This run uses the IHP SG13G2 PDK with a modified .lib file. The gates' delay, capacitance and power values were changed, so the results differ from those of the original IHP SG13G2. The other PDK files (.lef, .gds, wire RC) are unchanged.

**config.mk**
```make
export PLATFORM = ihp-sg13g2
export DESIGN_NAME = coin_payout_unit
export DESIGN_NICKNAME = d
export VERILOG_FILES = /design/src/rtl/coin_payout_unit.sv
export SDC_FILE = /design/constraint.sdc
export NUM_CORES = 1
export LEC_CHECK = 0
export BUFFER_PORTS_ARGS = -buffer_cell sg13g2_buf_4
export CAP_MARGIN = 20
export CORE_MARGIN = 20
export CORE_UTILIZATION = 50
export CTS_BUF_LIST = sg13g2_buf_8
export CTS_CLUSTER_SIZE = 4
export DETAILED_ROUTE_END_ITERATION = 16
export GPL_ROUTABILITY_DRIVEN = 1
export LIB_FILES = /design/modified/sg13g2_stdcell_typ_1p20V_25C.lib
export PLACE_DENSITY = 0.8
export RECOVER_POWER = 25
export SLEW_MARGIN = 20
export SYNTH_ARGS = -nofsm -noshare
export SYNTH_HDL_FRONTEND = slang
export SYNTH_SLANG_ARGS = --single-unit
```
**constraint.sdc**
```tcl
create_clock -name clk -period 2.3 [get_ports clk]
set_clock_uncertainty 0.1 [all_clocks]
set_input_delay 0.345 -clock clk [delete_from_list [all_inputs] [get_ports clk]]
set_output_delay 0.345 -clock clk [all_outputs]
set_load 0.02 [all_outputs]
```
**src/rtl/coin_payout_unit.sv**
```systemverilog
// Coin payout stage: accumulates change/refund requests into an owed amount and
// pays it out greedily (3, 2, 1) over non-empty hoppers, one acknowledged coin at a time.
module coin_payout_unit #(
  parameter int ACK_TIMEOUT = 16,
  parameter int OWED_W      = 6
) (
  input  logic              clk,
  input  logic              reset,
  input  logic [3:0]        change,
  input  logic [3:0]        refund,
  input  logic [2:0]        hopper_empty,
  input  logic              hopper_ack,
  input  logic              fault_clr,
  output logic [1:0]        coin_out,
  output logic              coin_valid,
  output logic              busy,
  output logic              payout_done,
  output logic              fault,
  output logic              overflow,
  output logic [OWED_W-1:0] owed
);

  typedef enum logic [2:0] {
    ST_IDLE     = 3'd0,
    ST_SELECT   = 3'd1,
    ST_WAIT_ACK = 3'd2,
    ST_DONE     = 3'd3,
    ST_FAULT    = 3'd4
  } state_t;

  localparam int CNT_W = $clog2(ACK_TIMEOUT + 1);
  localparam logic [CNT_W-1:0]  CNT_ZERO = {CNT_W{1'b0}};
  localparam logic [CNT_W-1:0]  CNT_ONE  = {{(CNT_W-1){1'b0}}, 1'b1};
  localparam logic [CNT_W-1:0]  CNT_LAST = CNT_W'(ACK_TIMEOUT - 1);
  localparam logic [OWED_W-1:0] AMT_0    = {OWED_W{1'b0}};
  localparam logic [OWED_W-1:0] AMT_1    = {{(OWED_W-1){1'b0}}, 1'b1};
  localparam logic [OWED_W-1:0] AMT_2    = {{(OWED_W-2){1'b0}}, 2'd2};
  localparam logic [OWED_W-1:0] AMT_3    = {{(OWED_W-2){1'b0}}, 2'd3};
  localparam logic [OWED_W-1:0] AMT_FULL = {OWED_W{1'b1}};
  localparam logic [OWED_W:0]   OWED_MAX = {1'b0, AMT_FULL};

  // The coin code equals the denomination value, so the chosen code doubles as d.
  function automatic logic [1:0] pick_coin(input logic [OWED_W-1:0] amt,
                                           input logic [2:0]        empty);
    logic [1:0] code;
    if ((amt >= AMT_3) && !empty[2]) begin
      code = 2'b11;
    end else if ((amt >= AMT_2) && !empty[1]) begin
      code = 2'b10;
    end else if ((amt >= AMT_1) && !empty[0]) begin
      code = 2'b01;
    end else begin
      code = 2'b00;
    end
    return code;
  endfunction

  state_t             state_r, state_s;
  logic [OWED_W-1:0]  owed_r, owed_s;
  logic [1:0]         coin_out_r, coin_out_s;
  logic               coin_valid_r, coin_valid_s;
  logic [CNT_W-1:0]   cnt_r, cnt_s;
  logic               busy_r, done_r, fault_r, overflow_r, overflow_s;
  logic [4:0]         req_sum_s;
  logic               req_s;
  logic               sat_s;
  logic [1:0]         coin_s;
  logic [OWED_W:0]    base_s, total_s;

  // Owed accumulator: subtract the acknowledged coin, add any request, saturate.
  always_comb begin
    req_sum_s = {1'b0, change} + {1'b0, refund};
    req_s     = (req_sum_s != 5'd0);
    coin_s    = pick_coin(owed_r, hopper_empty);
    if ((state_r == ST_WAIT_ACK) && hopper_ack) begin
      base_s = {1'b0, owed_r} - {{(OWED_W-1){1'b0}}, coin_out_r};
    end else begin
      base_s = {1'b0, owed_r};
    end
    total_s = base_s + {{(OWED_W-4){1'b0}}, req_sum_s};
    if (total_s > OWED_MAX) begin
      owed_s = AMT_FULL;
      sat_s  = 1'b1;
    end else begin
      owed_s = total_s[OWED_W-1:0];
      sat_s  = 1'b0;
    end
    overflow_s = overflow_r | sat_s;
  end

  // Next-state and coin handshake decode.
  always_comb begin
    state_s      = state_r;
    coin_out_s   = coin_out_r;
    coin_valid_s = coin_valid_r;
    cnt_s        = cnt_r;
    case (state_r)
      ST_IDLE: begin
        if ((owed_r != AMT_0) || req_s) begin
          state_s = ST_SELECT;
        end else begin
          state_s = ST_IDLE;
        end
      end
      ST_SELECT: begin
        if (owed_r == AMT_0) begin
          state_s = ST_DONE;
        end else if (coin_s == 2'b00) begin
          state_s = ST_FAULT;
        end else begin
          state_s      = ST_WAIT_ACK;
          coin_out_s   = coin_s;
          coin_valid_s = 1'b1;
          cnt_s        = CNT_ZERO;
        end
      end
      ST_WAIT_ACK: begin
        if (hopper_ack) begin
          state_s      = ST_SELECT;
          coin_out_s   = 2'b00;
          coin_valid_s = 1'b0;
        end else if (cnt_r == CNT_LAST) begin
          // Counter reaches ACK_TIMEOUT on this edge; owed is left untouched.
          state_s      = ST_FAULT;
          coin_out_s   = 2'b00;
          coin_valid_s = 1'b0;
          cnt_s        = cnt_r + CNT_ONE;
        end else begin
          state_s = ST_WAIT_ACK;
          cnt_s   = cnt_r + CNT_ONE;
        end
      end
      ST_DONE: begin
        state_s = ST_IDLE;
      end
      ST_FAULT: begin
        if (fault_clr) begin
          state_s = ST_SELECT;
        end else begin
          state_s = ST_FAULT;
        end
      end
      default: begin
        state_s      = ST_IDLE;
        coin_out_s   = 2'b00;
        coin_valid_s = 1'b0;
        cnt_s        = CNT_ZERO;
      end
    endcase
  end

  // State and registered outputs; status flags follow the state being entered.
  always_ff @(posedge clk) begin
    if (reset) begin
      state_r      <= ST_IDLE;
      owed_r       <= AMT_0;
      coin_out_r   <= 2'b00;
      coin_valid_r <= 1'b0;
      cnt_r        <= CNT_ZERO;
      busy_r       <= 1'b0;
      done_r       <= 1'b0;
      fault_r      <= 1'b0;
      overflow_r   <= 1'b0;
    end else begin
      state_r      <= state_s;
      owed_r       <= owed_s;
      coin_out_r   <= coin_out_s;
      coin_valid_r <= coin_valid_s;
      cnt_r        <= cnt_s;
      busy_r       <= (state_s != ST_IDLE);
      done_r       <= (state_s == ST_DONE);
      fault_r      <= (state_s == ST_FAULT);
      overflow_r   <= overflow_s;
    end
  end

  assign coin_out    = coin_out_r;
  assign coin_valid  = coin_valid_r;
  assign busy        = busy_r;
  assign payout_done = done_r;
  assign fault       = fault_r;
  assign overflow    = overflow_r;
  assign owed        = owed_r;

endmodule

```
**ihp-sg13g2_excerpts/config.mk**
```make
# Some lines of ihp-sg13g2/config.mk
# A value set with ?= is a default, which the design's own settings replace.
export DONT_USE_CELLS += \
sg13g2_lgcp_1 \
sg13g2_sighold \
sg13g2_slgcp_1 \
sg13g2_dfrbp_2
export IO_PLACER_V ?= Metal2
export IO_PLACER_H ?= Metal3
export MIN_ROUTING_LAYER    ?= Metal2
export MAX_ROUTING_LAYER    ?= Metal5
```
**ihp-sg13g2_excerpts/tech.lef**
```lef
# Some lines of ihp-sg13g2/lef/sg13g2_tech.lef
LAYER Metal2
  TYPE ROUTING ;
  DIRECTION VERTICAL ;
  PITCH 0.48 ;
  WIDTH 0.20 ;
END Metal2
LAYER Metal3
  TYPE ROUTING ;
  DIRECTION HORIZONTAL ;
  PITCH 0.42 ;
  WIDTH 0.20 ;
END Metal3
LAYER Metal4
  TYPE ROUTING ;
  DIRECTION VERTICAL ;
  PITCH 0.48 ;
  WIDTH 0.20 ;
END Metal4
LAYER Metal5
  TYPE ROUTING ;
  DIRECTION HORIZONTAL ;
  PITCH 0.42 ;
  WIDTH 0.20 ;
END Metal5
# Some lines of ihp-sg13g2/lef/sg13g2_stdcell.lef
SITE CoreSite
  CLASS CORE ;
  SIZE 0.48 BY 3.78 ;
END CoreSite
```
**ihp-sg13g2_excerpts/setRC.tcl**
```tcl
# Some lines of ihp-sg13g2/setRC.tcl
# Resistance in kohm and capacitance in pF, per um of wire. Final timing uses extracted values instead.
set_layer_rc -layer Metal2 -resistance 2.53519E-03 -capacitance 1.69121E-04
set_layer_rc -layer Metal3 -resistance 1.54329E-03 -capacitance 1.82832E-04
set_layer_rc -layer Metal4 -resistance 6.31424E-04 -capacitance 1.66454E-04
set_layer_rc -layer Metal5 -resistance 6.84051E-04 -capacitance 8.57431E-05
set_wire_rc -signal -resistance 2.07259E-03 -capacitance 1.73072E-04
set_wire_rc -clock -resistance 2.48603E-03 -capacitance 1.44812E-04
```
**ihp-sg13g2_excerpts/modified/cells.lib**
```liberty
/* modified .lib (not the original values) */
/* An excerpt, not the whole library; the values are the modified ones that the flow read. It holds,
   for a selection of cell families, the type with the most total area after synthesis of the first
   run. Some cells of the worst setup path after layout of the first run are included. Delay tables
   are given for some arcs of that path, cut to the rows and columns near its slews and loads. Of an
   arc's conditions, only those that set its delay on the path are kept. The other tables are
   samples, cut to their first index points. Other cells, attributes and tables are omitted. */
/* /design/modified/sg13g2_stdcell_typ_1p20V_25C.lib (modified) */
library (sg13g2_stdcell_typ_1p20V_25C) {
  delay_model : table_lookup;
  capacitive_load_unit (1,pf);
  leakage_power_unit : "1pW";
  time_unit : "1ns";
  voltage_unit : "1V";
  nom_voltage : 1.2;
  power_lut_template (POWER_7x7ds1) {
    variable_1 : input_transition_time;
    variable_2 : total_output_net_capacitance;
  }
  lu_table_template (TIMING_DELAY_7x7ds1) {
    variable_1 : input_net_transition;
    variable_2 : total_output_net_capacitance;
  }
  power_lut_template (passive_POWER_7x1ds1) {
    variable_1 : input_transition_time;
  }
  cell (sg13g2_a21oi_1) {
    area : 9.072;
    cell_leakage_power : 195.756;
    pin (Y) {
      direction : "output";
      function : "!((A1*A2)+B1)";
      max_capacitance : 0.3;
    }
    pin (A1) {
      direction : "input";
      capacitance : 0.00352629;
      rise_capacitance : 0.00349353;
      fall_capacitance : 0.00355905;
    }
    pin (A2) {
      direction : "input";
      capacitance : 0.0035679;
      rise_capacitance : 0.00362211;
      fall_capacitance : 0.0035137;
    }
    pin (B1) {
      direction : "input";
      capacitance : 0.0033676;
      rise_capacitance : 0.0034501;
      fall_capacitance : 0.00328511;
    }
  }
  cell (sg13g2_a221oi_1) {
    area : 14.5152;
    pin (Y) {
      direction : "output";
      function : "!((A1*A2)+(B1*B2)+C1)";
      max_capacitance : 0.3;
      timing () {
        related_pin : "A1";
        timing_sense : negative_unate;
        timing_type : combinational;
        when : "(A2 * B1 * !B2 * !C1)";
        cell_rise (TIMING_DELAY_7x7ds1) {
          index_1 ("0.174, 0.3294, 0.6408");
          index_2 ("0.001, 0.0234");
          values ( \
            "0.0866942, 0.202022", \
            "0.102513, 0.225093", \
            "0.122839, 0.263869" \
          );
        }
      }
    }
    pin (A1) {
      direction : "input";
      capacitance : 0.00347086;
      rise_capacitance : 0.00344126;
      fall_capacitance : 0.00350046;
    }
    pin (A2) {
      direction : "input";
      capacitance : 0.00351289;
      rise_capacitance : 0.00356939;
      fall_capacitance : 0.0034564;
    }
    pin (B1) {
      direction : "input";
      capacitance : 0.0034217;
      rise_capacitance : 0.00341197;
      fall_capacitance : 0.00343143;
    }
    pin (B2) {
      direction : "input";
      capacitance : 0.00353409;
      rise_capacitance : 0.00360974;
      fall_capacitance : 0.00345845;
    }
    pin (C1) {
      direction : "input";
      capacitance : 0.0033414;
      rise_capacitance : 0.00343204;
      fall_capacitance : 0.00325076;
    }
  }
  cell (sg13g2_and3_1) {
    area : 12.7008;
    cell_leakage_power : 406.254;
    pin (X) {
      direction : "output";
      function : "(A*B*C)";
      max_capacitance : 0.3;
      timing () {
        related_pin : "B";
        timing_sense : positive_unate;
        timing_type : combinational;
        cell_rise (TIMING_DELAY_7x7ds1) {
          index_1 ("0.0186, 0.0966");
          index_2 ("0.001, 0.0234");
          values ( \
            "0.0554987, 0.0977603", \
            "0.0726774, 0.115343" \
          );
        }
      }
    }
    pin (A) {
      direction : "input";
      capacitance : 0.00284001;
      rise_capacitance : 0.00283203;
      fall_capacitance : 0.00284797;
    }
    pin (B) {
      direction : "input";
      capacitance : 0.00281614;
      rise_capacitance : 0.00286331;
      fall_capacitance : 0.00276896;
    }
    pin (C) {
      direction : "input";
      capacitance : 0.00282518;
      rise_capacitance : 0.0028858;
      fall_capacitance : 0.00276455;
    }
  }
  cell (sg13g2_buf_1) {
    area : 7.2576;
    cell_leakage_power : 152.237;
    pin (X) {
      direction : "output";
      function : "A";
      max_capacitance : 0.3;
    }
    pin (A) {
      direction : "input";
      capacitance : 0.00219549;
      rise_capacitance : 0.00222395;
      fall_capacitance : 0.00216703;
    }
  }
  cell (sg13g2_buf_4) {
    area : 14.5152;
    pin (X) {
      direction : "output";
      function : "A";
      max_capacitance : 1.2;
      timing () {
        related_pin : "A";
        timing_sense : positive_unate;
        timing_type : combinational;
        cell_rise (TIMING_DELAY_7x7ds1) {
          index_1 ("0.0186, 0.0966");
          index_2 ("0.001, 0.0936");
          values ( \
            "0.0403917, 0.083489", \
            "0.0641603, 0.107932" \
          );
        }
      }
    }
    pin (A) {
      direction : "input";
      capacitance : 0.00359109;
      rise_capacitance : 0.00374342;
      fall_capacitance : 0.00343876;
    }
  }
  cell (sg13g2_dfrbpq_1) {
    area : 48.9888;
    cell_leakage_power : 1250.76;
    pin (Q) {
      direction : "output";
      function : "IQ";
      max_capacitance : 0.3;
      timing () {
        related_pin : "CLK";
        timing_sense : non_unate;
        timing_type : rising_edge;
        cell_rise (TIMING_DELAY_7x7ds1) {
          index_1 ("0.0186, 0.0966, 0.174");
          index_2 ("0.001, 0.0234, 0.039");
          values ( \
            "0.137555, 0.194969, 0.233087", \
            "0.170617, 0.228538, 0.266758", \
            "0.193206, 0.25102, 0.28923" \
          );
        }
      }
    }
    pin (CLK) {
      direction : "input";
      capacitance : 0.00296356;
      rise_capacitance : 0.0031772;
      fall_capacitance : 0.0027143;
      internal_power () {
        rise_power (passive_POWER_7x1ds1) {
          index_1 ("0.0186, 0.0966, 0.174");
          values ( \
            "0.00894791, 0.00863501, 0.00865639" \
          );
        }
      }
    }
    pin (D) {
      direction : "input";
      capacitance : 0.00151899;
      rise_capacitance : 0.0015082;
      fall_capacitance : 0.0015298;
    }
    pin (RESET_B) {
      direction : "input";
      capacitance : 0.00544273;
      rise_capacitance : 0.00545335;
      fall_capacitance : 0.00543387;
    }
    ff (IQ,IQN) {
      clear : "RESET_B'";
      clocked_on : "CLK";
      next_state : "D";
    }
  }
  cell (sg13g2_inv_1) {
    area : 5.4432;
    cell_leakage_power : 122.856;
    pin (Y) {
      direction : "output";
      function : "!(A)";
      max_capacitance : 0.3;
      timing () {
        related_pin : "A";
        timing_sense : negative_unate;
        timing_type : combinational;
        cell_rise (TIMING_DELAY_7x7ds1) {
          index_1 ("0.0186, 0.0966");
          index_2 ("0.001, 0.0234");
          values ( \
            "0.0106936, 0.0441464", \
            "0.0207134, 0.0662371" \
          );
        }
      }
    }
    pin (A) {
      direction : "input";
      capacitance : 0.00298215;
      rise_capacitance : 0.00303597;
      fall_capacitance : 0.00292834;
    }
  }
  cell (sg13g2_mux2_1) {
    area : 18.144;
    cell_leakage_power : 458.191;
    pin (X) {
      direction : "output";
      function : "(!S*A0)+(S*A1)";
      max_capacitance : 0.3;
      timing () {
        related_pin : "A1";
        timing_sense : positive_unate;
        timing_type : combinational;
        cell_fall (TIMING_DELAY_7x7ds1) {
          index_1 ("0.0186, 0.0966");
          index_2 ("0.001, 0.0234");
          values ( \
            "0.0669255, 0.11852", \
            "0.0887857, 0.141062" \
          );
        }
      }
    }
    pin (A0) {
      direction : "input";
      capacitance : 0.00400399;
      rise_capacitance : 0.00406513;
      fall_capacitance : 0.00394284;
    }
    pin (A1) {
      direction : "input";
      capacitance : 0.00415384;
      rise_capacitance : 0.00421474;
      fall_capacitance : 0.00409294;
    }
    pin (S) {
      direction : "input";
      capacitance : 0.00727245;
      rise_capacitance : 0.00733909;
      fall_capacitance : 0.0072058;
    }
  }
  cell (sg13g2_nand2_1) {
    area : 7.2576;
    cell_leakage_power : 189.302;
    pin (Y) {
      direction : "output";
      function : "!(A*B)";
      max_capacitance : 0.3;
    }
    pin (A) {
      direction : "input";
      capacitance : 0.00349198;
      rise_capacitance : 0.00354244;
      fall_capacitance : 0.00344151;
    }
    pin (B) {
      direction : "input";
      capacitance : 0.00360353;
      rise_capacitance : 0.0037462;
      fall_capacitance : 0.00346084;
    }
  }
  cell (sg13g2_nand3_1) {
    area : 9.072;
    pin (Y) {
      direction : "output";
      function : "!(A*B*C)";
      max_capacitance : 0.3;
      timing () {
        related_pin : "B";
        timing_sense : negative_unate;
        timing_type : combinational;
        cell_fall (TIMING_DELAY_7x7ds1) {
          index_1 ("0.0186, 0.0966, 0.174, 0.3294");
          index_2 ("0.001, 0.0234");
          values ( \
            "0.0511822, 0.181097", \
            "0.0761289, 0.214142", \
            "0.0925794, 0.244427", \
            "0.11476, 0.296186" \
          );
        }
      }
    }
    pin (A) {
      direction : "input";
      capacitance : 0.00348452;
      rise_capacitance : 0.00352805;
      fall_capacitance : 0.003441;
    }
    pin (B) {
      direction : "input";
      capacitance : 0.00364148;
      rise_capacitance : 0.00376904;
      fall_capacitance : 0.00351392;
    }
    pin (C) {
      direction : "input";
      capacitance : 0.0036048;
      rise_capacitance : 0.0037513;
      fall_capacitance : 0.00345829;
    }
  }
  cell (sg13g2_nor2_1) {
    area : 7.2576;
    cell_leakage_power : 140.97;
    pin (Y) {
      direction : "output";
      function : "!(A+B)";
      max_capacitance : 0.3;
      internal_power () {
        related_pin : "B";
        rise_power (POWER_7x7ds1) {
          index_1 ("0.0186, 0.0966, 0.174");
          index_2 ("0.001, 0.0234");
          values ( \
            "0.0013741, 0.00163111", \
            "0.00132278, 0.0014753", \
            "0.00141757, 0.00146169" \
          );
        }
      }
    }
    pin (A) {
      direction : "input";
      capacitance : 0.00422655;
      rise_capacitance : 0.00418693;
      fall_capacitance : 0.00426616;
    }
    pin (B) {
      direction : "input";
      capacitance : 0.00405749;
      rise_capacitance : 0.00415995;
      fall_capacitance : 0.00395502;
    }
  }
  cell (sg13g2_nor3_2) {
    area : 16.3296;
    pin (Y) {
      direction : "output";
      function : "!(A+B+C)";
      max_capacitance : 0.6;
      timing () {
        related_pin : "B";
        timing_sense : negative_unate;
        timing_type : combinational;
        cell_rise (TIMING_DELAY_7x7ds1) {
          index_1 ("0.0186, 0.0966, 0.174");
          index_2 ("0.001, 0.0468");
          values ( \
            "0.0485231, 0.202046", \
            "0.0669327, 0.223866", \
            "0.0778537, 0.243506" \
          );
        }
      }
    }
    pin (A) {
      direction : "input";
      capacitance : 0.00800597;
      rise_capacitance : 0.00791453;
      fall_capacitance : 0.0080974;
    }
    pin (B) {
      direction : "input";
      capacitance : 0.007995;
      rise_capacitance : 0.00799271;
      fall_capacitance : 0.00799728;
    }
    pin (C) {
      direction : "input";
      capacitance : 0.00774487;
      rise_capacitance : 0.00798298;
      fall_capacitance : 0.00750675;
    }
  }
  cell (sg13g2_o21ai_1) {
    area : 9.072;
    cell_leakage_power : 245.682;
    pin (Y) {
      direction : "output";
      function : "!((A1+A2)*B1)";
      max_capacitance : 0.3;
      timing () {
        related_pin : "A1";
        timing_sense : negative_unate;
        timing_type : combinational;
        cell_rise (TIMING_DELAY_7x7ds1) {
          index_1 ("0.0186, 0.0966");
          index_2 ("0.001, 0.0234");
          values ( \
            "0.0407733, 0.136412", \
            "0.0581625, 0.15618" \
          );
        }
      }
      internal_power () {
        related_pin : "B1";
        rise_power (POWER_7x7ds1) {
          index_1 ("0.0186, 0.0966, 0.174");
          index_2 ("0.001, 0.0234, 0.039");
          values ( \
            "0.00131187, 0.00170969, 0.00170378", \
            "0.00119306, 0.00152686, 0.00155704", \
            "0.00130792, 0.0014148, 0.00152043" \
          );
        }
      }
    }
    pin (A1) {
      direction : "input";
      capacitance : 0.00431558;
      rise_capacitance : 0.00443415;
      fall_capacitance : 0.00419702;
    }
    pin (A2) {
      direction : "input";
      capacitance : 0.00427597;
      rise_capacitance : 0.00451525;
      fall_capacitance : 0.00403668;
    }
    pin (B1) {
      direction : "input";
      capacitance : 0.00410833;
      rise_capacitance : 0.00422351;
      fall_capacitance : 0.00399314;
    }
  }
  cell (sg13g2_or2_1) {
    area : 9.072;
    cell_leakage_power : 294.131;
    pin (X) {
      direction : "output";
      function : "(A+B)";
      max_capacitance : 0.3;
    }
    pin (A) {
      direction : "input";
      capacitance : 0.00303656;
      rise_capacitance : 0.00302494;
      fall_capacitance : 0.00304817;
    }
    pin (B) {
      direction : "input";
      capacitance : 0.00282546;
      rise_capacitance : 0.00288922;
      fall_capacitance : 0.00276168;
    }
  }
  cell (sg13g2_or3_1) {
    area : 12.7008;
    pin (X) {
      direction : "output";
      function : "(A+B+C)";
      max_capacitance : 0.3;
      timing () {
        related_pin : "B";
        timing_sense : positive_unate;
        timing_type : combinational;
        cell_rise (TIMING_DELAY_7x7ds1) {
          index_1 ("0.0966, 0.174, 0.3294");
          index_2 ("0.001, 0.0234");
          values ( \
            "0.0978197, 0.163136", \
            "0.12273, 0.189288", \
            "0.158941, 0.227763" \
          );
        }
      }
    }
    pin (A) {
      direction : "input";
      capacitance : 0.0031909;
      rise_capacitance : 0.00320392;
      fall_capacitance : 0.0031779;
    }
    pin (B) {
      direction : "input";
      capacitance : 0.00310898;
      rise_capacitance : 0.00315419;
      fall_capacitance : 0.00306378;
    }
    pin (C) {
      direction : "input";
      capacitance : 0.00295579;
      rise_capacitance : 0.00307425;
      fall_capacitance : 0.00283734;
    }
  }
  cell (sg13g2_tiehi) {
    area : 7.2576;
    cell_leakage_power : 108.003;
    pin (L_HI) {
      direction : "output";
      function : "1";
    }
  }
  cell (sg13g2_xnor2_1) {
    area : 14.5152;
    cell_leakage_power : 516.133;
    pin (Y) {
      direction : "output";
      function : "!(A^B)";
      max_capacitance : 0.3;
    }
    pin (A) {
      direction : "input";
      capacitance : 0.00668993;
      rise_capacitance : 0.00672943;
      fall_capacitance : 0.00665043;
    }
    pin (B) {
      direction : "input";
      capacitance : 0.00605509;
      rise_capacitance : 0.00608044;
      fall_capacitance : 0.00602974;
    }
  }
  cell (sg13g2_xor2_1) {
    area : 14.5152;
    pin (X) {
      direction : "output";
      function : "(A^B)";
      max_capacitance : 0.3;
      timing () {
        related_pin : "A";
        timing_sense : positive_unate;
        timing_type : combinational;
        when : "!B";
        cell_rise (TIMING_DELAY_7x7ds1) {
          index_1 ("0.0186, 0.0966");
          index_2 ("0.0234, 0.039, 0.0648");
          values ( \
            "0.162456, 0.233912, 0.351586", \
            "0.191045, 0.262678, 0.38047" \
          );
        }
      }
    }
    pin (A) {
      direction : "input";
      capacitance : 0.00683687;
      rise_capacitance : 0.00691824;
      fall_capacitance : 0.00675549;
    }
    pin (B) {
      direction : "input";
      capacitance : 0.00611138;
      rise_capacitance : 0.00620796;
      fall_capacitance : 0.0060148;
    }
  }
}
```
The following results are with the modified .lib, not the original.
==> The excerpt's cells in the synthesized netlist of the first run <==
{ "synth_cell_usage": {"columns": ["cell", "count", "area_um2"], "rows": [
  ["dfrbpq_1", 20, 979.8],
  ["nor2_1", 28, 203.2],
  ["o21ai_1", 22, 199.6],
  ["a21oi_1", 19, 172.4],
  ["nand2_1", 22, 159.7],
  ["xnor2_1", 11, 159.7],
  ["mux2_1", 4, 72.6],
  ["and3_1", 5, 63.5],
  ["inv_1", 11, 59.9],
  ["a221oi_1", 4, 58.1],
  ["nand3_1", 5, 45.4],
  ["or2_1", 5, 45.4],
  ["xor2_1", 3, 43.5],
  ["buf_1", 5, 36.3],
  ["nor3_2", 2, 32.7],
  ["or3_1", 2, 25.4],
  ["tiehi", 1, 7.3],
  ["other types (13)", 60, 627.4],
  ["total", 229, 2991.6]
]} }

==> Cell delays on the worst setup path of the routed design of the first run <==
Loads are pin plus wire capacitance. Wire resistance can move a delay away from a plain table lookup.
{ "layout_launch": {"path_type": "input to register", "port_arrival_ns": 0.3450} }
{ "layout_path_arcs": {"columns": ["cell", "pins", "edges", "input_wire_delay_ns", "in_slew_ns", "fanout", "output_load_pF", "arc_delay_ns"], "rows": [
  ["buf_4", "A to X", "rise to rise", 0.0001, 0.0001, 3, 0.0165, 0.0419],
  ["xor2_1", "A to X", "rise to rise", 0.0001, 0.0184, 8, 0.0430, 0.2520],
  ["nand2_1", "B to Y", "rise to fall", 0.0004, 0.2943, 1, 0.0046, 0.1078],
  ["mux2_1", "A1 to X", "fall to fall", 0.0000, 0.0674, 1, 0.0047, 0.0893],
  ["a22oi_1", "B1 to Y", "fall to rise", 0.0000, 0.0277, 4, 0.0197, 0.0960],
  ["nand3_1", "B to Y", "rise to fall", 0.0003, 0.1097, 4, 0.0222, 0.2114],
  ["a221oi_1", "A1 to Y", "fall to rise", 0.0002, 0.2013, 3, 0.0172, 0.1736],
  ["or3_1", "B to X", "rise to rise", 0.0002, 0.1526, 2, 0.0074, 0.1346],
  ["and3_1", "B to X", "rise to rise", 0.0000, 0.0418, 2, 0.0148, 0.0866],
  ["nor4_2", "B to Y", "rise to fall", 0.0001, 0.0429, 1, 0.0092, 0.0368],
  ["nor3_2", "B to Y", "fall to rise", 0.0001, 0.0427, 1, 0.0024, 0.0588]
]} }
{ "layout_capture": {"arrival_time_ns": 1.6354, "required_ns": 2.1672, "slack_ns": 0.5318} }

The following results are with the modified .lib, not the original.
==> results of run 1 <==
==> flip-flops by register name, indices dropped and copies added (netlist names) <==
name and flops:
payout_done 1, busy 1, owed 6, overflow 1
fault 1, cnt_r 5, coin_valid 1, coin_out 2
state_r 2
==> cells in the final DEF (no fill, tap or decap), types with 2 or more instances in the layout <==
cell type  instances
tiehi             20
a22oi_1           10
inv_1             11
nand2_1           22
nand3b_1           2
nor2b_1            7
xor2_1             3
xnor2_1           11
or3_1              2
o21ai_1           22
buf_1             14
a21oi_1           19
and4_1             3
buf_8              5
nor3_1            14
a221oi_1           4
dfrbpq_1          20
nand4_1            5
and3_1             5
nor2_1            28
nand3_1            5
and2_1             4
a21o_1             3
nor4_1             2
nor3_2             2
nand2b_1           7
mux2_1             4
buf_4             19
or2_1              5
==> cell type report <==
type | instances | area (sq um) | area share [%]
clock buffers | 5 | 118 | 3.29
repair buffers | 33 | 377 | 10.5
tie cells | 20 | 145 | 4.05
inverters | 11 | 59.9 | 1.67
multi-input cells | 191 | 1900 | 53.1
flip-flops and latches | 20 | 980 | 27.4
==> through the flow <==
stage                     util [%]  std cells
after floorplan                  -        248
after global placement        63.8        275
after detailed placement      63.8        275
after CTS                     66.0        280
after global routing          64.9        280
final                         64.9        280
==> logic make-up after synthesis <==
| kind of cell | count (synthesis) | synth area share (%) |
|---|---|---|
| DFF | 20 | 32.8 |
| AOI/OAI and AO/OA | 58 | 19.3 |
| buffers and inverters | 17 | 3.52 |
| other | 1 | 0.243 |
| and+or+nand+nor | 115 | 35.0 |
| muxes | 4 | 2.43 |
| xor gates and xnor gates | 14 | 6.79 |
==> power groups by stage <==
stage	Clock, mW	Sequential (mW)	Combinational [mW]
2_1_floorplan	0	0.556	0.403
3_3_place_gp	0	0.541	0.600
3_5_place_dp	0	0.540	0.606
4_1_cts	0.217	0.539	0.610
5_1_grt	0.228	0.546	0.662
6_report	0.211	0.537	0.595
==> worst max path at each step <==
stage | endpoint | depth (start not counted)
floorplan | owed[5] | 10
global placement | owed[5] | 11
detailed placement | owed[5] | 11
CTS | owed[1] | 10
global route | overflow | 11
finish | owed[5] | 11
==> per-layer routing <==
layer	global-route usage (%)	vias to the layer above	part of all wire [%]
Metal1	-	912	-
Metal2	14.8	752	51
Metal3	9.66	41	46
Metal4	0	0	3.1
Metal5	0	-	0
==> critical path: stages <==
cell and delay [ns]:
buf_4 0.04, xor2_1 0.25, nand2_1 0.11, mux2_1 0.09, a22oi_1 0.10, nand3_1 0.21
a221oi_1 0.17, or3_1 0.13, and3_1 0.09, nor4_2 0.04, nor3_2 0.06
==> flow_summary.toml, run 1 <==
[run_status]
status = "finished clean"

[global_routing]
grt_pass1_vias = 1698
overflow = 0
grt_use_total_pct = 5.96
antenna_found_initial = 0
grt_max_degree = 9
grt_pass1_wl_mm = 9.70

[sta]
rsz0062_at_grt = "no"
worst_slew_pin_slew_ns = 0.343
drv_slew = 0
relSlewSlack_pct = 86.3
fin_crit_ns = 1.77
whs_ns = 0.119
drv_fanout = 0
setup_viol = 0
final_hold_viol_count = 0
final.setup.tns_ns = 0
fmax_ghz = 0.566
finalCritPeriodShare_pct = 76.9
fin_ws_ns = 0.532

[worst_setup_path]
startpoint = "change[1]"
worstPathMaxFanout = 8
regToRegSetupSlack_ns = 0.55
worstSetupEndpointType = "flip-flop"
reg2reg_depth = 10
r2r-end = "owed[1]"
path_class = "input port to flip-flop"
crit_arrival_ns = 1.64
r2r-start = "fault"
cp-start-kind = "input port"
crit_required_ns = 2.17

[synth]
synthTopCellsByArea = "dfrbpq_1 33%, nor2_1 6.8%, o21ai_1 6.7%"
synth_warnings = 1
ys_seq_area_share_pct = 32.8
synth_area_leader_cell = "dfrbpq_1"
syn_avg_cell_area_sq_um = 13.1
syn_inst = 229
ys_seq_elements = 20
synth_top_area_share_pct = 32.8
synth_top_flop_cell = "dfrbpq_1"
synth.cell_area_sq_um = 2990
synthTopCellsByCount = "28 x nor2_1, 22 x nand2_1, 22 x o21ai_1, 20 x dfrbpq_1, 19 x a21oi_1"
yosysMostFrequentCell = "nor2_1"
ys_types = 30

[clock_network]
clock-sinks = 20
cts.clk_slew.worst_paths_ns = 0.01
cts_tree = "built"
cts_buffers = 5
postCtsSetupBuffers = 0
clk_latency_ns = 0.07
postCtsResizedCells = 0
h-tree-depth = 2
cts-root-buf = "buf_8"
cts_max_path_buffers = 2
cts_hold_buf = 0

[place]
dp_slack_ns = 0.483
post_dp_cell_area_sq_um = 3520
port_buffers = 27
dp_hpwl_mm = 4.50
gp_congestion = 0.496

[power_and_ir_drop]
p_leak_nw = 260
internal_power_mw = 0.780
p_switching_mw = 0.563
combPwrFrac_pct = 44.3
clockPowerShare_pct = 15.7
power.share.switching_pct = 41.9
cellPowerDensity_nw_per_um2 = 375
seq_power_share_pct = 40.0
ir_drop_mv = 2.50
total_power_mw = 1.34

[drt]
drt-metal2-wl_mm = 2.87
vias = 1705
wl_metal3_mm = 2.62
drt_pass1_iterations = 4
avgViaCountPerCell = 6.09
wl_metal4_microns = 175
drc = 0
post_drt_wl_per_cell_microns = 20.2
ant_nets = 0
drt_iter0_markers = 76
drt-total-wl_mm = 5.67

[floorplanning]
rows = 19
fp.dieArea_sq_um = 13800
die_w_microns = 117
ios = 28
tap_cells = 0
chipHeight_microns = 117
core_sq_um = 5520
start_util_pct = 54.2

[hold_path]
hold_end = "overflow"
hold_start = "overflow"
hold_depth = 2
hold_class = "flip-flop to flip-flop"

[cells_and_area]
postLayoutCellArea_sq_um = 3580
antennaDiodeCount = 0
fillCellCount = 305
area_growth_pct = 19.6
drive_above_1_share_pct = 9.64
nets = 297

[run]
max_cap_viol_count = 0
Note: power is estimated with default switching activity, not from simulation.
==> run 2, diff against run 1 <==
- PLACE_DENSITY: 0.8 -> 0.83
- clock period: 2.3 -> 1.4 ns (I/O delays scaled with it)
The following results are with the modified .lib, not the original.
==> run 2 against run 1 <==
Global-route usage grew 0.39 points. Highest routed layer unchanged. Via count grew 14%. Largest power group unchanged. Largest cell class unchanged. Setup slack lost 0.51 ns. Hold slack gained 0.0071 ns. Core utilization grew 8.1 points. Critical endpoint is now owed[4]. Sequential share of layout area shrank 2.9 points. First-iteration DRC count grew 89%. Critical path type is now flip-flop to flip-flop. Die area is the same. Register-to-register slack lost 0.53 ns.
==> flow_summary.toml, run 2 (synthesis results as in run 1) <==
[sta]
relSlewSlack_pct = 88.4
finalCritPeriodShare_pct = 98.3
final_hold_viol_count = 0
worst_slew_pin_slew_ns = 0.290
whs_ns = 0.126
fin_ws_ns = 0.0238
drv_fanout = 0
fin_crit_ns = 1.38
fmax_ghz = 0.727
setup_viol = 0
drv_slew = 0

[power_and_ir_drop]
p_leak_nw = 214
ir_drop_mv = 8.52
p_switching_mw = 1.04
combPwrFrac_pct = 50.0
cellPowerDensity_nw_per_um2 = 603
seq_power_share_pct = 34.9
power.share.switching_pct = 42.6
internal_power_mw = 1.39
clockPowerShare_pct = 15.1

[clock_network]
cts_max_path_buffers = 2
clk_latency_ns = 0.08
cts-root-buf = "buf_8"
cts_tree = "built"
cts_hold_buf = 0
h-tree-depth = 2
cts_buffers = 5
clock-sinks = 20
cts.clk_slew.worst_paths_ns = 0.02

[drt]
avgViaCountPerCell = 5.92
drt-total-wl_mm = 6.57
post_drt_wl_per_cell_microns = 20.0
drt_iter0_markers = 144
drc = 0
ant_nets = 0
drt_pass1_iterations = 4
vias = 1942

[worst_setup_path]
cp-start-kind = "flip-flop"
startpoint = "state_r[1]"
worstPathMaxFanout = 3
worstSetupEndpointType = "flip-flop"
reg2reg_depth = 13
path_common_cell = "buf_2"
crit_path_cell_trace = "nor2b_2 -> and4_2 -> xnor2_1 -> a22oi_1 -> buf_2 -> nand4_1 -> nand3_1 -> buf_1 -> or2_1 -> buf_2 -> o21ai_1 -> nand2_1 -> a221oi_1"
crit_arrival_ns = 1.24
crit_required_ns = 1.26
r2r-start = "state_r[1]"
slowest_delay_ns = 0.17
path_class = "flip-flop to flip-flop"
crit_slowest_cell = "dfrbpq_2"

[floorplanning]
rows = 19
chipHeight_microns = 117
fp.dieArea_sq_um = 13800
tap_cells = 0
die_w_microns = 117
start_util_pct = 54.2
ios = 28
core_sq_um = 5520

[cells_and_area]
final_cell_mix = "45 x buf_1, 26 x nor2_1, 22 x o21ai_1"
postLayoutCellArea_sq_um = 4030
nets = 342
antennaDiodeCount = 0
final_common_cell = "buf_1"
area_growth_pct = 34.6
drive_above_1_share_pct = 17.7
largest_register_ffs = 6

[global_routing]
grt_pass1_vias = 1871
grt_use_total_pct = 6.35
grt_pass1_wl_mm = 10.3
grt_max_degree = 9
antenna_found_initial = 0
overflow = 0

[place]
gp_congestion = 0.496
post_dp_cell_area_sq_um = 3740
dp_slack_ns = -0.0305
dp_hpwl_mm = 4.93
port_buffers = 27

[hold_path]
hold_depth = 2
hold_class = "flip-flop to flip-flop"
hold_start = "overflow"

[run]
max_cap_viol_count = 0

[run_status]
status = "finished clean"
run 2: cell count changes in the layout (fill, tap and decap cells not counted), sizes merged:
cell  change
buf      +45
inv       +3
run 2: final timing paths:
path	to	slack, ns
hold / removal	overflow	0.13
setup / recovery	owed[4]	0.02
setup reg to reg	owed[4]	0.02
hold reg to reg	overflow	0.13
run 2: area by class of cell:
type,count,area [sq um]
Clock buffer,5,118
Clock inverter,3,16.3
Fill cell,290,1490
Inverter,11,59.9
Multi-Input combinational cell,191,1960
Sequential cell,20,987
Tie cell,20,145
Timing Repair Buffer,78,740
run 2: through the flow:
stage	setup TNS [ns]	power [mW]	std cells	util, %
after floorplan	-0.378	1.57	248	-
after global placement	-0.0134	1.96	305	67.9
after detailed placement	-0.109	1.97	305	67.9
after CTS	0	2.37	313	70.5
after global routing	-0.0963	2.61	328	73.0
final	0	2.43	328	73.0
run 2: power by group through the flow:
stage,Clock [mW],Combinational (mW),Sequential [mW]
after floorplan,0,0.660,0.914
after global placement,0,1.12,0.842
after detailed placement,0,1.13,0.843
after CTS,0.376,1.15,0.842
after global routing,0.398,1.36,0.859
final,0.367,1.22,0.848
run 2: repair_timing:
item | CTS | global route
setup buffers | 0 | 15
endpoints found under the setup margin | 6 | 7
gates resized for setup | 3 | 18
pin swaps | 0 | 13
run 2: routing by layer:
metal | global-route usage (%) | wire, microns
Metal5 | 0 | 0
Metal4 | 0.308 | 339
Metal3 | 9.82 | 2810
Metal2 | 16.1 | 3420
run 2: critical path, delay by kind of cell (launching register included):
family                    cells  cell delay (ns)
and+or+nand+nor               6             0.51
DFF                           1             0.17
buffers and inverters         3             0.16
AOI/OAI and AO/OA             3             0.23
xor gates and xnor gates      1             0.09
==> run 3, diff against run 2 <==
- CORE_UTILIZATION: 50 -> 52
- PLACE_DENSITY: 0.83 -> 0.85
The following results are with the modified .lib, not the original.
==> run 3 against run 2 <==
The run now ends with setup timing unresolved. Global-route usage up 0.30 points. Clock-buffer cell count unchanged. Maximum frequency down 6.6%. Die area decreased by 2.5%. Via count rose by 5.9%. Register-to-register slack lost 0.08 ns. Design area up 1.4%. Core utilization is 2.4 points higher. Highest routed layer is now Metal5.
==> flow_summary.toml, run 3 (synthesis results as in run 1) <==
[cells_and_area]
final_cell_mix = "44 x buf_1, 27 x nor2_1, 22 x o21ai_1, 22 x buf_4"
instances_no_fill = 332
largest_register_ffs = 6
postLayoutCellArea_sq_um = 4080
area_growth_pct = 36.4
final_common_cell = "buf_1"
antennaDiodeCount = 0
postLayoutCoreUtil_pct = 75.4
drive_above_1_share_pct = 19.0
nets = 346

[drt]
drt_pass1_iterations = 4
vias = 2057
post_drt_wl_per_cell_microns = 22.4
avgViaCountPerCell = 6.20
drt-total-wl_mm = 7.42
drc = 0
ant_nets = 0
drt_iter0_markers = 161

[worst_setup_path]
worstPathMaxFanout = 6
regToRegSetupSlack_ns = -0.06
worstSetupEndpointType = "flip-flop"
startpoint = "refund[1]"
r2r-start = "coin_out[0]"
reg2reg_depth = 13
crit_arrival_ns = 1.34
path_class = "input port to flip-flop"
crit_required_ns = 1.27
cp-start-kind = "input port"
r2r-end = "owed[0]"

[global_routing]
grt_use_total_pct = 6.65
grt_pass1_vias = 1830
grt_max_degree = 9
grt_pass1_wl_mm = 10.5
overflow = 0
antenna_found_initial = 0

[power_and_ir_drop]
p_leak_nw = 207
ir_drop_mv = 7.49
cellPowerDensity_nw_per_um2 = 611
total_power_mw = 2.50

[clock_network]
h-tree-depth = 2
cts.clk_slew.worst_paths_ns = 0.02
cts-root-buf = "buf_8"
cts_tree = "built"
clock-sinks = 20
clk_latency_ns = 0.08
cts_max_path_buffers = 2
cts_buffers = 5

[floorplanning]
fp.dieArea_sq_um = 13400
chipHeight_microns = 116
core_sq_um = 5410
start_util_pct = 55.3
ios = 28
tap_cells = 0
rows = 19
die_w_microns = 116

[place]
dp_cells = 306
post_dp_cell_area_sq_um = 3750
dp_slack_ns = -0.0290
dp_hpwl_mm = 5.10
gp_congestion = 0.516
port_buffers = 27

[sta]
fmax_ghz = 0.679
final_hold_viol_count = 0
setup_viol = 7
whs_ns = 0.131
fin_ws_ns = -0.0729
drv_fanout = 0
final.setup.tns_ns = -0.349
fin_crit_ns = 1.47
drv_slew = 0
relSlewSlack_pct = 93.3
rsz0062_at_grt = "yes"
worst_slew_pin_slew_ns = 0.169
finalCritPeriodShare_pct = 105

[hold_path]
hold_depth = 2
hold_end = "owed[1]"
hold_class = "input port to flip-flop"
hold_start = "reset"

[run_status]
violations = "setup timing"
status = "finished, violations left"

[run]
max_cap_viol_count = 0
[run 3: worst max-delay path, cell delays in order]
cell	delay (ns)
buf_4	0.05
xor2_1	0.13
buf_2	0.09
nand2_1	0.06
mux2_1	0.08
a22oi_1	0.07
nand3_1	0.10
buf_2	0.06
a221oi_1	0.14
or2_1	0.15
and3_1	0.07
a221oi_1	0.02
buf_2	0.05
a21oi_1	0.05
[run 3: worst max-delay path by stage]
stage	end	slack (ns)	depth (start not counted)
2_1_floorplan	overflow	-0.06	10
3_3_place_gp	owed[4]	-0.03	12
3_5_place_dp	owed[1]	-0.03	11
4_1_cts	owed[1]	0.009	12
5_1_grt	owed[4]	-0.15	13
6_report	owed[0]	-0.07	14
[run 3: final cells by class]
cell class / count / area, sq um
sequential: 20 / 992
fill: 247 / 1330
clock inverter: 3 / 16.3
inverter: 11 / 59.9
clock buffer: 5 / 118
multi-input combinational: 191 / 1940
timing repair buffer: 82 / 813
tie: 20 / 145
[run 3: per-layer routing]
metal	vias up	wire length, microns	global-route usage [%]
Metal1	1011	-	-
Metal2	951	3810	17.3
Metal3	93	3060	9.93
Metal4	2	544	0.385
Metal5	-	12	0
[run 3: what timing repair did]
action                     in CTS  in global routing
setup buffers                   2                 16
resized for setup               0                 26
setup endpoints to repair       7                  7
hold buffers                    0                  0
pin swaps                       2                 21
[run 3: report_power, final]
part | switching, mW | total (mW) | internal [mW]
Combinational | 0.831 | 1.26 | 0.434
Sequential | 0.0760 | 0.861 | 0.785
Clock | 0.161 | 0.371 | 0.210
